File: config.mk
export PLATFORM = asap7
export DESIGN_NAME = core_bus_arbiter
export DESIGN_NICKNAME = d
export VERILOG_FILES = /design/src/rtl/core_bus_pkg.sv /design/src/rtl/rr_pick.sv /design/src/rtl/core_bus_arbiter.sv
export SDC_FILE = /design/constraint.sdc
export NUM_CORES = 1
export LEC_CHECK = 0
export ABC_CLOCK_PERIOD_IN_PS = 330
export BUFFER_PORTS_ARGS = -buffer_cell BUFx2_ASAP7_75t_R
export CORE_ASPECT_RATIO = 0.6
export CORE_MARGIN = 1
export CORE_UTILIZATION = 50
export CORNER = BC
export DETAILED_ROUTE_END_ITERATION = 16
export HOLD_SLACK_MARGIN = 2.0
export MAX_ROUTING_LAYER = M5
export PLACE_DENSITY = 0.76
export SYNTH_ARGS = -nofsm -noshare
export SYNTH_HDL_FRONTEND = slang
export SYNTH_SLANG_ARGS = --single-unit
File: constraint.sdc
# times in ps, capacitances in fF
create_clock -name clk -period 330 [get_ports clk]
set_input_delay 66 -clock clk [delete_from_list [all_inputs] [get_ports clk]]
set_output_delay 66 -clock clk [all_outputs]
set_load 1 [all_outputs]
File: src/rtl/core_bus_pkg.sv
// Shared types and constants for the core bus arbiter: FSM state encoding,
// bus mode values and the data word returned on a watchdog timeout.
package core_bus_pkg;

   typedef enum logic [1:0] {
      ARB_IDLE  = 2'd0,
      ARB_ISSUE = 2'd1,
      ARB_WAIT  = 2'd2
   } arb_state_e;

   localparam logic BUS_MODE_READ  = 1'b0;
   localparam logic BUS_MODE_WRITE = 1'b1;

   localparam logic [31:0] TIMEOUT_DATA = 32'hDEADBEEF;

endpackage

File: src/rtl/rr_pick.sv
// Combinational round-robin picker: returns the first set bit of 'pending'
// at or after 'ptr', wrapping at N.
module rr_pick #(
   parameter int N  = 2,
   parameter int IW = 1
) (
   input  logic [N-1:0]  pending,
   input  logic [IW-1:0] ptr,
   output logic          valid,
   output logic [IW-1:0] index
);

   // Scan from the farthest candidate back to ptr so the nearest hit wins.
   always_comb begin
      valid = 1'b0;
      index = '0;
      for (int k = N - 1; k >= 0; k--) begin
         if (pending[(int'(ptr) + k) % N]) begin
            valid = 1'b1;
            index = IW'((int'(ptr) + k) % N);
         end
      end
   end

endmodule

File: src/rtl/core_bus_arbiter.sv
// N-channel round-robin arbiter from per-channel request pulses onto one
// downstream bus port. Optional response watchdog: define BUS_TIMEOUT_EN.
module core_bus_arbiter
   import core_bus_pkg::*;
#(
   parameter int N_CH    = 2,
   parameter int ADDR_W  = 32,
   parameter int DATA_W  = 32,
   parameter int TIMEOUT = 1024
) (
   input  logic                     clk,
   input  logic                     rstn,
   input  logic [N_CH-1:0]          req_enable,
   input  logic [N_CH-1:0]          req_mode,
   input  logic [N_CH*ADDR_W-1:0]   req_addr,
   input  logic [N_CH*DATA_W-1:0]   req_wdata,
   input  logic [N_CH*DATA_W/8-1:0] req_wstrb,
   output logic [N_CH-1:0]          resp_enable,
   output logic [DATA_W-1:0]        resp_data,
   output logic                     resp_err,
   output logic                     out_request_enable,
   output logic                     out_mode,
   output logic [ADDR_W-1:0]        out_addr,
   output logic [DATA_W-1:0]        out_wdata,
   output logic [DATA_W/8-1:0]      out_wstrb,
   input  logic                     out_response_enable,
   input  logic [DATA_W-1:0]        out_resp_data,
   output logic [N_CH-1:0]          overrun,
   output logic [1:0]               dbg_state
);

   localparam int STRB_W = DATA_W / 8;
   localparam int CH_W   = (N_CH > 1) ? $clog2(N_CH) : 1;

   // Handshake: every request/response is a single-cycle enable pulse with no
   // back-pressure; a channel owns at most one transaction until its response.
   logic [N_CH-1:0]        pending_q, pending_d;
   logic [N_CH-1:0]        overrun_q, overrun_d;
   logic [N_CH-1:0]        cap_mode_q, cap_mode_d;
   logic [N_CH*ADDR_W-1:0] cap_addr_q, cap_addr_d;
   logic [N_CH*DATA_W-1:0] cap_wdata_q, cap_wdata_d;
   logic [N_CH*STRB_W-1:0] cap_wstrb_q, cap_wstrb_d;

   arb_state_e             state_q, state_d;
   logic [CH_W-1:0]        grant_q, grant_d;
   logic [CH_W-1:0]        rr_q, rr_d;
   logic                   out_mode_q, out_mode_d;
   logic [ADDR_W-1:0]      out_addr_q, out_addr_d;
   logic [DATA_W-1:0]      out_wdata_q, out_wdata_d;
   logic [STRB_W-1:0]      out_wstrb_q, out_wstrb_d;
   logic [N_CH-1:0]        resp_enable_q, resp_enable_d;
   logic [DATA_W-1:0]      resp_data_q, resp_data_d;
   logic                   complete;

   logic                   pick_valid;
   logic [CH_W-1:0]        pick_idx;

`ifdef BUS_TIMEOUT_EN
   localparam int WD_W = (TIMEOUT > 1) ? $clog2(TIMEOUT + 1) : 1;
   logic [WD_W-1:0]        wd_q, wd_d;
   logic                   resp_err_q, resp_err_d;
`endif

   rr_pick #(
      .N  (N_CH),
      .IW (CH_W)
   ) u_rr_pick (
      .pending (pending_q),
      .ptr     (rr_q),
      .valid   (pick_valid),
      .index   (pick_idx)
   );

   always_comb begin
      pending_d     = pending_q;
      overrun_d     = overrun_q;
      cap_mode_d    = cap_mode_q;
      cap_addr_d    = cap_addr_q;
      cap_wdata_d   = cap_wdata_q;
      cap_wstrb_d   = cap_wstrb_q;
      state_d       = state_q;
      grant_d       = grant_q;
      rr_d          = rr_q;
      out_mode_d    = out_mode_q;
      out_addr_d    = out_addr_q;
      out_wdata_d   = out_wdata_q;
      out_wstrb_d   = out_wstrb_q;
      resp_enable_d = '0;
      resp_data_d   = resp_data_q;
      complete      = 1'b0;
`ifdef BUS_TIMEOUT_EN
      wd_d          = wd_q;
      resp_err_d    = 1'b0;
`endif

      // Overrun is judged on the registered pending bit, so a pulse in the
      // cycle the channel's own response arrives is still an overrun.
      for (int i = 0; i < N_CH; i++) begin
         if (req_enable[i]) begin
            if (pending_q[i]) begin
               overrun_d[i] = 1'b1;
            end else begin
               pending_d[i]                     = 1'b1;
               cap_mode_d[i]                    = req_mode[i];
               cap_addr_d[i*ADDR_W +: ADDR_W]   = req_addr[i*ADDR_W +: ADDR_W];
               cap_wdata_d[i*DATA_W +: DATA_W]  = req_wdata[i*DATA_W +: DATA_W];
               cap_wstrb_d[i*STRB_W +: STRB_W]  = req_wstrb[i*STRB_W +: STRB_W];
            end
         end
      end

      case (state_q)
         ARB_IDLE: begin
            if (pick_valid) begin
               grant_d     = pick_idx;
               out_mode_d  = cap_mode_q[pick_idx];
               out_addr_d  = cap_addr_q[int'(pick_idx)*ADDR_W +: ADDR_W];
               out_wdata_d = cap_wdata_q[int'(pick_idx)*DATA_W +: DATA_W];
               out_wstrb_d = cap_wstrb_q[int'(pick_idx)*STRB_W +: STRB_W];
               state_d     = ARB_ISSUE;
            end
         end
         ARB_ISSUE: begin
            state_d = ARB_WAIT;
`ifdef BUS_TIMEOUT_EN
            wd_d    = '0;
`endif
         end
         ARB_WAIT: begin
            if (out_response_enable) begin
               complete    = 1'b1;
               resp_data_d = out_resp_data;
            end
`ifdef BUS_TIMEOUT_EN
            else if (wd_q == WD_W'(TIMEOUT - 1)) begin
               complete    = 1'b1;
               resp_data_d = DATA_W'(TIMEOUT_DATA);
               resp_err_d  = 1'b1;
            end else begin
               wd_d = wd_q + 1'b1;
            end
`endif
         end
         default: state_d = ARB_IDLE;
      endcase

      if (complete) begin
         resp_enable_d[grant_q] = 1'b1;
         pending_d[grant_q]     = 1'b0;
         rr_d                   = (int'(grant_q) == N_CH - 1) ? '0 : grant_q + 1'b1;
         state_d                = ARB_IDLE;
      end
   end

   always_ff @(posedge clk or negedge rstn) begin
      if (!rstn) begin
         pending_q     <= '0;
         overrun_q     <= '0;
         cap_mode_q    <= '0;
         cap_addr_q    <= '0;
         cap_wdata_q   <= '0;
         cap_wstrb_q   <= '0;
         state_q       <= ARB_IDLE;
         grant_q       <= '0;
         rr_q          <= '0;
         out_mode_q    <= BUS_MODE_READ;
         out_addr_q    <= '0;
         out_wdata_q   <= '0;
         out_wstrb_q   <= '0;
         resp_enable_q <= '0;
         resp_data_q   <= '0;
      end else begin
         pending_q     <= pending_d;
         overrun_q     <= overrun_d;
         cap_mode_q    <= cap_mode_d;
         cap_addr_q    <= cap_addr_d;
         cap_wdata_q   <= cap_wdata_d;
         cap_wstrb_q   <= cap_wstrb_d;
         state_q       <= state_d;
         grant_q       <= grant_d;
         rr_q          <= rr_d;
         out_mode_q    <= out_mode_d;
         out_addr_q    <= out_addr_d;
         out_wdata_q   <= out_wdata_d;
         out_wstrb_q   <= out_wstrb_d;
         resp_enable_q <= resp_enable_d;
         resp_data_q   <= resp_data_d;
      end
   end

`ifdef BUS_TIMEOUT_EN
   always_ff @(posedge clk or negedge rstn) begin
      if (!rstn) begin
         wd_q       <= '0;
         resp_err_q <= 1'b0;
      end else begin
         wd_q       <= wd_d;
         resp_err_q <= resp_err_d;
      end
   end
   assign resp_err = resp_err_q;
`else
   assign resp_err = 1'b0;
`endif

   assign resp_enable        = resp_enable_q;
   assign resp_data          = resp_data_q;
   assign out_request_enable = (state_q == ARB_ISSUE);
   assign out_mode           = out_mode_q;
   assign out_addr           = out_addr_q;
   assign out_wdata          = out_wdata_q;
   assign out_wstrb          = out_wstrb_q;
   assign overrun            = overrun_q;
   assign dbg_state          = state_q;

endmodule

# ---- Word-level counts from Yosys, hierarchy flattened
# Index checks and enable logic that the tools add are counted.
dict set report word_totals {
  ramBits 0
  output_inout_bits 109
  wordCells 71
  mem_bits_ro 0
  mem_count 0
  latchBits 0
  regBits 249
}
dict set report classes {
  div 0
  reduce_logical 9
  mul 0
  shifts 3
  bitwise_logic 5
  order_cmp 5
  n_eq_ne 4
  n_mux 23
  add_sub_neg 2
}
# op count
set ops {}
lappend ops {{indexed part select 64 x 7 -> 32 bit} 2}
lappend ops {{two-way mux 1 bit} 17}
lappend ops {{AND reduction 2 bit} 7}
lappend ops {{two-way mux 2 bit} 4}
lappend ops {{indexed part select 8 x 4 -> 4 bit} 1}
lappend ops {{< comparator 1 x 2 -> 1 bit (second input constant)} 3}
lappend ops {{one-hot mux 2 bit (3 select lines)} 1}
lappend ops {{< comparator 2 x 3 -> 1 bit (second input constant)} 1}
lappend ops {{!= test 3 bit (second input constant)} 1}
lappend ops {{adder 1 bit (second input constant)} 2}
lappend ops {{bitwise AND 2 bit} 1}
lappend ops {{== test 2 x 1 -> 1 bit (second input constant)} 1}
lappend ops {{== test 2 bit (second input constant)} 1}
lappend ops {{zero test 2 bit} 1}
lappend ops {{!= test 2 bit (second input constant)} 1}
lappend ops {{NOT 1 bit} 2}
lappend ops {{NOT 2 bit} 1}
lappend ops {{bitwise AND 1 bit (first input constant)} 1}
lappend ops {{demux 1 bit (select 1 bit)} 1}
lappend ops {{greater-or-equal comparator 1 bit (second input constant)} 1}
lappend ops {{logical AND 1 bit} 1}

# ---- Depth between registers and ports, before layout
dict set report logic_depth {
  ltp_word 10
  ltp_mapped 6
}

# ---- By module
# A second synthesis with hierarchy kept.
dict set report unflattened {
  cells_unflattened 1084
  area_unflattened_um2 163.150
}
# module area_per_inst_um2 seq_area_each_um2 n_inst cells_each
set modules_own_cells {}
lappend modules_own_cells {core_bus_arbiter 162.902 94.391 1 1081}
lappend modules_own_cells {rr_pick 0.248 0.000 1 3}

# ---- Worst setup path before layout
# OpenSTA, ideal clock, no wires.
dict set report synth_timing {
  path_kind {input port to flip-flop}
  start {input req_enable[0]}
  end {register cap_addr_q[0]}
  path_slack_ps 173.4
  stages 5
  t_arrival_ps 141.8
  setup_ps 14.8
  n_path_buf 2
  path_cell_list {AND2x4 -> BUFx3 -> BUFx3 -> NOR2x1 -> AO21x1}
}
dict set report synth_between {
  elab_chain_cells 1
}
# item line
set synth_lines {}
lappend synth_lines {{from (decl)} core_bus_arbiter.sv:13} ;# input logic [N_CH-1:0] req_enable,
lappend synth_lines {{AND reduction 2 bit (no source line)} -}
lappend synth_lines {{to (signal assigned)} core_bus_arbiter.sv:176} ;# cap_addr_q <= cap_addr_d;
lappend synth_lines {{to (decl)} core_bus_arbiter.sv:40} ;# logic [N_CH*ADDR_W-1:0] cap_addr_q, cap_addr_d;
# No other way between the ends.
# A chain may end at the register's enable or synchronous reset.

# ---- Worst setup path in the final report
dict set report layout_timing {
  start {register pending_q[0]}
  end {register out_addr_q[27] (netlist: out_addr[27])}
}
dict set report layout_between {
  elab_chain_cells 6
  word_cells_on_any_way 11
  classes_between {shift: 1; mux: 9; reduce/logical: 1}
}
# item line
set layout_lines {}
lappend layout_lines {{from (decl)} core_bus_arbiter.sv:37} ;# logic [N_CH-1:0] pending_q, pending_d;
lappend layout_lines {{from (signal assigned)} core_bus_arbiter.sv:173} ;# pending_q <= pending_d;
lappend layout_lines {{two-way mux 1 bit (not written as such) (3 in a row)} rr_pick.sv:18} ;# if (pending[(int'(ptr) + k) % N]) begin
lappend layout_lines {{two-way mux 1 bit (2 in a row)} rr_pick.sv:18}
lappend layout_lines {{indexed part select 64 x 7 -> 32 bit / AND reduction 2 bit (equally long branches)} -}
lappend layout_lines {{to (signal assigned)} core_bus_arbiter.sv:183} ;# out_addr_q <= out_addr_d;
lappend layout_lines {{to (decl)} core_bus_arbiter.sv:48} ;# logic [ADDR_W-1:0] out_addr_q, out_addr_d;
# Several ways; a longest one is shown, not always the timed one. The select of a mux whose other input is x is not followed.

==> results.yml <==
floorplan:
  die_h_um: 15.9
  core-area_um2: 318
  dieArea_um2: 399
  placementRows: 51
  initial_utilization: 0.505
  io_pins: 284
  die_x_um: 25.1
synthesis:
  synthTopCellsByArea: "DFFASRHQNx1, AO21x1, NOR2x1"
  synth-main-ff-cell: "DFFASRHQNx1"
  synth.most_common_cell: "DFFASRHQNx1"
  netlist_instances: 999
  synth_top_area_cell: "DFFASRHQNx1"
  async_flop_share: 1.00
  synth-seq-cells: 249
  avgSynthCellArea_um2: 0.161
  ys_seq_area_frac: 0.589
  yosys-top-cells-count: "DFFASRHQNx1, AO21x1, NOR2x1, INVx1, AND2x2"
  syn-cell-area_um2: 160
  ys_warn_count: 1
  synth_top_area_frac: 0.589
  synth.distinct_cells: 23
cells_and_area:
  finish.utilization: 0.616
  nets: 1673
  syn_to_final_growth_pct: 21.9
  fillers: 1619
  drive_above_1_share: 0.272
  n_antenna_cell: 0
critical_path:
  cp-end-kind: "flop"
  worst_ep_required_time_ps: 378
  arrival_ps: 301
  path_delay_family: "compound AO/OA/AOI/OAI gates"
  r2r-end: "out_addr[27]$_DFFE_PN0P_"
  worstSetupPathType: "reg2reg"
  crit_path_start: "pending_q[0]$_DFF_PN0_"
  slowest_delay_ps: 54
  critical_path.slowest_cell: "DFFASRHQNx1"
  reg2reg_slack_ps: 77
  cp_num_buf_inv: 1
  r2r_start: "pending_q[0]$_DFF_PN0_"
  critical_path.max_fanout: 58
  crit_chain: "INVx2, AO21x2, AND2x2, OAI22x1"
  startpoint_type: "flop"
  worst_r2r_path_depth: 4
place:
  dp_slack_ps: 99.3
  routabilityCongestion: 0.596
  hpwl_mm: 2.42
  port_buffers: 282
routing:
  wl_per_cell_um: 2.14
  drc: 0
  ant_nets: 0
  dr.pass1.iters: 3
  drt-total-wl_mm: 3.43
  drtIter0Drc: 315
  num_vias: 10837
  viasPerCell: 6.74
sta:
  fmax_ghz: 3.95
  timing.hold.ws_ps: 10.6
  setup_tns_ps: 0
  hold_viol: 0
  finalSetupViolations: 0
  worst_slew_pin_slew_ps: 245
  setup_ws_ps: 77.0
  post-route-period-util: 0.767
  fin_worst_skew_ps: 5.97
  slew_viol_final: 0
  fin_crit_ps: 253
  slew_headroom: 0.235
  rsz0062_at_grt: "no"
clock_tree:
  cts_resized: 0
  clk_pin_slew_ps: 19
  worstSkewPairLatency_ps: 64
  clkSinkCount: 249
  numCtsBuffers: 13
  clockRootBuffer: "BUFx8"
  cts-htree-levels: 1
  postCtsSetupRepairBufs: 0
  clock_path_buffers: 3
  cts_tree: "done"
flow_run:
  cap_violations: 0
pwr:
  ir_drop_mv: 13.6
  p_int_mw: 3.84
  power_density_mw_per_mm2: 30500
  p_comb_frac: 0.452
  sw_frac_of_total: 0.355
  p_leak_nw: 84.2
  seqPwrFrac: 0.413
  clock_power_share: 0.135
  p_switching_mw: 2.11
min_path:
  worstHoldEndpoint: "cap_addr_q[56]$_DFFE_PN0P_"
  hold_depth: 2
  hp-start: "req_addr[56]"
  holdCritPathClass: "in2reg"
global_route:
  grt_pass1_wl_mm: 5.32
  overflow: 0
  grt_max_degree: 71
  grt_pass1_vias: 10127
  grt_usage: 0.134
outcome:
  outcome: "completed"
==> power groups by stage <==
stage | Clock (mW) | Combinational, mW | Sequential, mW
2_1_floorplan | 0 | 2.24 | 2.42
3_3_place_gp | 0 | 2.66 | 2.48
3_5_place_dp | 0 | 2.69 | 2.48
4_1_cts | 0.813 | 2.69 | 2.46
5_1_grt | 0.838 | 2.82 | 2.49
6_report | 0.805 | 2.69 | 2.46
==> cell type report <==
cell class / count / area (um2) / share of cell area
tie cells: 250 / 10.9 / 0.0559
repair buffers: 303 / 22.9 / 0.117
flip-flops and latches: 249 / 94.4 / 0.483
clock inverters: 2 / 0.219 / 0.00112
multi-input cells: 567 / 54.1 / 0.277
inverters: 114 / 5.07 / 0.0259
clock buffers: 20 / 4.97 / 0.0254
well taps: 102 / 2.97 / 0.0152
==> per-stage QoR <==
stage | power, mW | area, um2 | cells
finish | 5.96 | 196 | 1607
global route | 6.15 | 196 | 1607
CTS | 5.97 | 195 | 1606
detailed placement | 5.17 | 190 | 1584
global placement | 5.14 | 190 | 1584
floorplan | 4.67 | 171 | 1247
==> routing by layer <==
| layer | wire [um] | vias to the layer above | GRT usage |
|---|---|---|---|
| M2 | 1290 | 5885 | 0.253 |
| M6 | 0 | 0 | - |
| M4 | 404 | 205 | 0.0302 |
| M7 | 0 | - | - |
| M5 | 239 | 0 | 0.0367 |
| M3 | 1500 | 791 | 0.190 |
| M1 | - | 3956 | - |
==> placed cells by master (no fill, tap or decap), types with 2 or more instances in the layout <==
cell type      n
AO21x1       237
BUFx8          7
BUFx16f       10
INVx1        111
NOR2x1       166
OA21x2         5
AND2x2        72
INVx3          2
OAI22x1       69
TIEHIx1      249
BUFx6f         8
AO21x2         2
OAI21x1        3
DFFASRHQNx1  249
BUFx12         2
NAND2x1        7
AND2x4         2
AOI21x1        2
BUFx3         12
BUFx2        283
==> kinds of logic after synthesis <==
logic type	after synthesis	synth area share
AOI/OAI and AO/OA	318	0.200
and+or+nand+nor	249	0.137
buffers and inverters	181	0.0736
DFF	249	0.589
other	2	0.000546
==> state kept, by name, summed over array words and instances, names as in the netlist <==
signal / flops
out_wstrb: 4
rr_q: 1
resp_data: 32
cap_addr_q: 64
out_addr: 32
out_mode: 1
overrun: 2
pending_q: 2
dbg_state: 2
grant_q: 1
cap_wdata_q: 64
cap_wstrb_q: 8
resp_enable: 2
cap_mode_q: 2
out_wdata: 32
==> what timing repair did <==
action                                 CTS  global route
hold buffers                             0             1
setup endpoints to repair                0             0
endpoints found under the hold margin    0             2
==> worst max path at each step <==
| stage | to | slack (ps) | cells past startpoint |
|---|---|---|---|
| after floorplan | cap_addr_q[0]$_DFFE_PN0P_ | 173 | 5 |
| after global placement | out_addr[8]$_DFFE_PN0P_ | 102 | 5 |
| after detailed placement | out_addr[22]$_DFFE_PN0P_ | 99 | 5 |
| after CTS | out_request_enable | 95 | 3 |
| after global routing | out_addr[27]$_DFFE_PN0P_ | 75 | 4 |
| final | out_addr[27]$_DFFE_PN0P_ | 77 | 4 |
Note: power is estimated with default switching activity, not from simulation.
